===== src/rtl/stack_machine_ctrl.sv =====
// stack_machine_ctrl: loads the core's instruction memory from a host command stream and sequences run, step and halt.
module stack_machine_ctrl #(
   parameter int PC_W   = 5,
   parameter int INST_W = 12,
   parameter int CYC_W  = 16
) (
   input  logic              clk,
   input  logic              rstN,
   input  logic              i_cmd_valid,
   output logic              o_cmd_ready,
   input  logic [1:0]        i_cmd_op,
   input  logic [INST_W-1:0] i_cmd_data,
   input  logic [PC_W-1:0]   i_core_pc,
   input  logic              i_core_error,
   output logic              o_core_en,
   output logic              o_core_clr,
   output logic              o_imem_we,
   output logic [PC_W-1:0]   o_imem_addr,
   output logic [INST_W-1:0] o_imem_wdata,
   input  logic              i_bp_en,
   input  logic [PC_W-1:0]   i_bp_addr,
   input  logic [CYC_W-1:0]  i_cycle_limit,
   output logic [2:0]        o_state,
   output logic [CYC_W-1:0]  o_cycles,
   output logic              o_done,
   output logic [2:0]        o_halt_cause
);
   typedef enum logic [2:0] {S_IDLE, S_LOAD, S_CLEAR, S_RUN, S_STEP, S_HALTED} state_t;
   localparam logic [1:0] OP_LOAD = 2'd0, OP_RUN = 2'd1, OP_STEP = 2'd2, OP_HALT = 2'd3;
   localparam logic [2:0] C_NONE = 3'd0, C_HOST = 3'd1, C_BP = 3'd2, C_ERR = 3'd3, C_LIMIT = 3'd4, C_STEP = 3'd5;
   localparam logic [PC_W:0] DEPTH = {1'b1, {PC_W{1'b0}}};

   state_t           r_state, w_state, r_after, w_after;
   logic [PC_W:0]    r_n, w_n, r_ptr, w_ptr, w_hdr;
   logic [CYC_W-1:0] r_cycles, w_cycles;
   logic [2:0]       r_cause, w_cause;
   logic             r_first, w_first, w_acc, w_err, w_lim, w_bp, w_hit;

   assign o_cmd_ready  = r_state != S_CLEAR && r_state != S_STEP;
   assign w_acc        = i_cmd_valid && o_cmd_ready;
   assign w_hdr        = i_cmd_data[PC_W:0] > DEPTH ? DEPTH : i_cmd_data[PC_W:0];
   assign w_err        = i_core_error;
   assign w_lim        = i_cycle_limit != '0 && r_cycles == i_cycle_limit;
   assign w_bp         = i_bp_en && i_core_pc == i_bp_addr && !r_first;
   assign w_hit        = w_err || w_lim || w_bp;
   assign o_imem_we    = r_state == S_LOAD && w_acc;
   assign o_imem_addr  = r_state == S_LOAD ? r_ptr[PC_W-1:0] : '0;
   assign o_imem_wdata = r_state == S_LOAD ? i_cmd_data : '0;
   assign o_state      = r_state;
   assign o_cycles     = r_cycles;
   assign o_done       = r_state == S_HALTED;
   assign o_halt_cause = r_cause;

   always_comb begin
      w_state    = r_state;
      w_after    = r_after;
      w_n        = r_n;
      w_ptr      = r_ptr;
      w_cycles   = r_cycles;
      w_cause    = r_cause;
      w_first    = r_first;
      o_core_en  = 1'b0;
      o_core_clr = 1'b0;
      case (r_state)
         S_IDLE, S_HALTED: if (w_acc) begin
            if (i_cmd_op == OP_LOAD && w_hdr != '0) begin
               w_state = S_LOAD;
               w_n     = w_hdr;
               w_ptr   = '0;
            end else if (i_cmd_op == OP_RUN) begin
               // resuming from HALTED skips the clear and masks the breakpoint for one cycle
               w_state = r_state == S_IDLE ? S_CLEAR : S_RUN;
               w_after = S_RUN;
               w_first = r_state == S_HALTED;
            end else if (i_cmd_op == OP_STEP) begin
               w_state = r_state == S_IDLE ? S_CLEAR : S_STEP;
               w_after = S_STEP;
            end else if (i_cmd_op == OP_HALT && r_state == S_HALTED) begin
               w_state = S_IDLE;
               w_cause = C_NONE;
            end
         end
         S_LOAD: if (w_acc) begin
            w_ptr = r_ptr + 1'b1;
            if (w_ptr == r_n) w_state = S_IDLE;
         end
         S_CLEAR: begin
            o_core_clr = 1'b1;
            w_cycles   = '0;
            w_cause    = C_NONE;
            w_state    = r_after;
         end
         S_RUN: begin
            o_core_en = !w_hit;
            w_first   = 1'b0;
            if (w_hit) begin
               w_state = S_HALTED;
               w_cause = w_err ? C_ERR : w_lim ? C_LIMIT : C_BP;
            end else if (w_acc && i_cmd_op == OP_HALT) begin
               w_state = S_HALTED;
               w_cause = C_HOST;
            end
         end
         S_STEP: begin
            o_core_en = !w_err;
            w_state   = S_HALTED;
            w_cause   = w_err ? C_ERR : C_STEP;
         end
         default: w_state = S_IDLE;
      endcase
      if (o_core_en && !(&r_cycles)) w_cycles = r_cycles + 1'b1;
   end

   always_ff @(posedge clk or negedge rstN) begin
      if (!rstN) begin
         r_state  <= S_IDLE;
         r_after  <= S_RUN;
         r_n      <= '0;
         r_ptr    <= '0;
         r_cycles <= '0;
         r_cause  <= C_NONE;
         r_first  <= 1'b0;
      end else begin
         r_state  <= w_state;
         r_after  <= w_after;
         r_n      <= w_n;
         r_ptr    <= w_ptr;
         r_cycles <= w_cycles;
         r_cause  <= w_cause;
         r_first  <= w_first;
      end
   end
endmodule


===== config.mk =====
export PLATFORM = ihp-sg13g2
export DESIGN_NAME = stack_machine_ctrl
export DESIGN_NICKNAME = d
export VERILOG_FILES = /design/src/rtl/stack_machine_ctrl.sv
export SDC_FILE = /design/constraint.sdc
export NUM_CORES = 1
export LEC_CHECK = 0
export ABC_AREA = 1
export BUFFER_PORTS_ARGS = -buffer_cell sg13g2_buf_2
export CAP_MARGIN = 15
export CELL_PAD_IN_SITES_DETAIL_PLACEMENT = 1
export CELL_PAD_IN_SITES_GLOBAL_PLACEMENT = 1
export CORE_MARGIN = 20
export CORE_UTILIZATION = 39
export CTS_CLUSTER_SIZE = 6
export DETAILED_ROUTE_END_ITERATION = 16
export GPL_ROUTABILITY_DRIVEN = 0
export PLACE_DENSITY_LB_ADDON = 0.15
export SYNTH_ARGS = -nofsm -noshare
export SYNTH_HDL_FRONTEND = slang
export SYNTH_SLANG_ARGS = --single-unit

===== constraint.sdc =====
create_clock -name clk -period 2.4 [get_ports clk]
set_input_delay 0.24 -clock clk [delete_from_list [all_inputs] [get_ports clk]]
set_output_delay 0.24 -clock clk [all_outputs]
set_load 0.01 [all_outputs]

==> results_dict.tcl <==
set metrics [dict create \
    ys_seq_area_frac 0.400 \
    period_share 0.904 \
    r2r-start "o_cycles[0]" \
    synth-seq-cells 37 \
    die_x_um 148 \
    fin_ws_ns 0.232 \
    drt-metal2-wl_um 6460 \
    ctsHoldBuffers 0 \
    cts_tree "done" \
    grt_max_degree 9 \
    nWellTaps 0 \
    grt_util_all_layers 0.0746 \
    initial_utilization 0.413 \
    drt_iter0_drc 101 \
    chipHeight_um 148 \
    p_sw_uw 785 \
    finClkSkew_ns 0.00778 \
    clock_power_share 0.122 \
    power.internal_mw 1.62 \
    gr-usage-metal3 0.119 \
    required_ns 2.50 \
    dpl.hpwl_um 9760 \
    p_sw_frac 0.326 \
    power_density_nw_per_um2 436 \
    post-route-drc-count 0 \
    wire_per_inst_um 25.7 \
    numCtsBuffers 9 \
    dieArea_sq_um 21800 \
    crit_type "register to register" \
    netlist_area_sq_um 4530 \
    cp.arrival_ns 2.27 \
    diodes 0 \
    num_rows 27 \
    hp-class "input port to register" \
    dp_slack_ns 0.174 \
    top_usage_layer "Metal2" \
    drt-total-wl_um 11600 \
    wl_metal3_um 5120 \
    syn_area_per_cell_sq_um 13.2 \
    synth_largest_area_cell "dfrbpq_1" \
    cp_max_fo 8 \
    critPathLaunchType "register" \
    stdcell_count 452 \
    reg2reg_slack_ns 0.23 \
    drive_above_1_share 0.228 \
    cts_resized 0 \
    tightest_slew_ns 0.376 \
    root_buffer "buf_4" \
    holdWs_ns 0.195 \
    fillers 837 \
    crit_end "o_cycles[3]" \
    ir_worst_vdd_uv 4600 \
    rsz0062_at_grt "false" \
    layout.nets 496 \
    synthCells 342 \
    cts_sinks 37 \
    yosysWarnings 1 \
    mostFrequentLayoutCells "buf_2, inv_1, nand2_1" \
    slew_violations 0 \
    endpoint_kind "register" \
    seqCellArea_sq_um 1810 \
    grt-ovfl-total 0 \
    final-hold-violation-count 0 \
    setup_viol 0 \
    p_leak_nw 316 \
    p_seq_frac 0.501 \
    clock_path_buffers 2 \
    postLayoutCoreUtil 0.503 \
    placed_cells 438 \
    comb_power_share 0.377 \
    grtUsagemetal2 0.188 \
    core-area_sq_um 11000 \
    antenna_found_initial 0 \
    grt_pass1_vias 2873 \
    ant_nets 0 \
    cts_max_level 3 \
    portBuffers 88 \
    synth_top_area_share 0.400 \
    fmax_mhz 461 \
    syn_nets 387 \
    wl_metal4_um 36 \
    period_minus_slack_ns 2.17 \
    clk_pin_slew_ns 0.05 \
    drv_fanout 0 \
    worstSetupStartpoint "o_cycles[0]" \
    maxCapViolCount 0 \
    grt_pass1_wl_um 18500 \
    ys_top_cells_by_area "dfrbpq_1, nand3_1, nand2_1" \
    grtUsagemetal4 0 \
    ioPinCount 89 \
    vias 2539 \
    reg2reg_depth 12 \
    drtPass1Iterations 4 \
    vias_per_cell 5.62 \
    final_common_cell "buf_2" \
    r2r-end "o_cycles[3]" \
    multiInputGateArea_sq_um 2360 \
    postCtsSetupRepairBufs 0 \
    ys_types 25 \
    status "finished, final reports clean" \
    slew_headroom 0.850 \
    tns_ns 0 \
    clock_latency_ns 0.23 \
    syn2layout_area_growth_pct 21.9 \
]
through the flow:
stage / power (mW) / instance area, sq um
after detailed placement: 2.13 / 5360
after global placement: 2.11 / 5360
final: 2.41 / 5520
after global routing: 2.57 / 5520
after CTS: 2.43 / 5500
after floorplan: 1.79 / 4530
worst min-delay path by stage:
stage | cells past startpoint | startpoint | endpoint | slack (ns)
detailed placement | 2 | o_halt_cause[1] | o_halt_cause[1] | 0.29
global route | 3 | i_cmd_data[3] | r_n[3] | 0.20
finish | 3 | i_cmd_data[3] | r_n[3] | 0.20
floorplan | 2 | r_after[2] | r_after[2] | 0.28
global placement | 2 | o_halt_cause[1] | o_halt_cause[1] | 0.28
CTS | 3 | i_cmd_data[3] | r_n[3] | 0.18
sequential cells by signal (all words and copies together), names as in the netlist:
signal,cells
r_n,6
o_cycles,16
r_first,1
o_halt_cause,3
r_after,2
o_state,3
r_ptr,6
synth_stat cells:
master and instances:
a21o_1 1, buf_8 1, nand4_1 6, a21oi_1 9, nand2_2 2, and2_1 1
buf_4 1, mux2_1 1, nor2b_1 19, nand3_1 39, buf_2 3, nor3_2 3
nor2_1 35, buf_1 2, dfrbpq_1 37, a22oi_1 8, o21ai_1 23, nor3_1 8
xnor2_1 19, inv_1 51, xor2_1 13, nand2b_1 7, nand3b_1 2, nor4_1 8
nand2_1 43
critical path, cell delays in order, from the launching register on:
cell	delay, ns
dfrbpq_1	0.27
nand2_2	0.10
nor3_2	0.19
nand4_1	0.27
nor3_2	0.21
nand4_1	0.14
buf_2	0.12
nor3_2	0.12
nand3_1	0.22
nand2_2	0.06
buf_1	0.17
nand3_1	0.12
nand2_1	0.05
kinds of logic after synthesis:
family / Yosys count / share of synthesized area
simple gates: 173 / 0.328
buf+inv: 58 / 0.0789
compound gates: 41 / 0.0861
flops: 37 / 0.400
xor+xnor: 32 / 0.103
mux: 1 / 0.00401
layout make-up:
| cell class | count | share of cell area |
|---|---|---|
| clock buffers | 9 | 0.0237 |
| clock inverters | 3 | 0.00296 |
| inverters | 51 | 0.0503 |
| multi-input cells | 247 | 0.427 |
| flip-flops and latches | 37 | 0.328 |
| repair buffers | 105 | 0.167 |
power by group through the flow:
stage | registers, mW | logic [mW] | clock network, mW
2_1_floorplan | 1.21 | 0.581 | 0
3_3_place_gp | 1.21 | 0.899 | 0
3_5_place_dp | 1.22 | 0.914 | 0
4_1_cts | 1.21 | 0.921 | 0.305
5_1_grt | 1.22 | 1.03 | 0.328
6_report | 1.20 | 0.907 | 0.294
per-layer routing:
metal	vias to the layer above	share of wire
Metal2	1166	0.56
Metal4	0	0.0031
Metal1	1365	-
Metal3	8	0.44
Metal5	-	0
(Power assumes the default switching activity.)
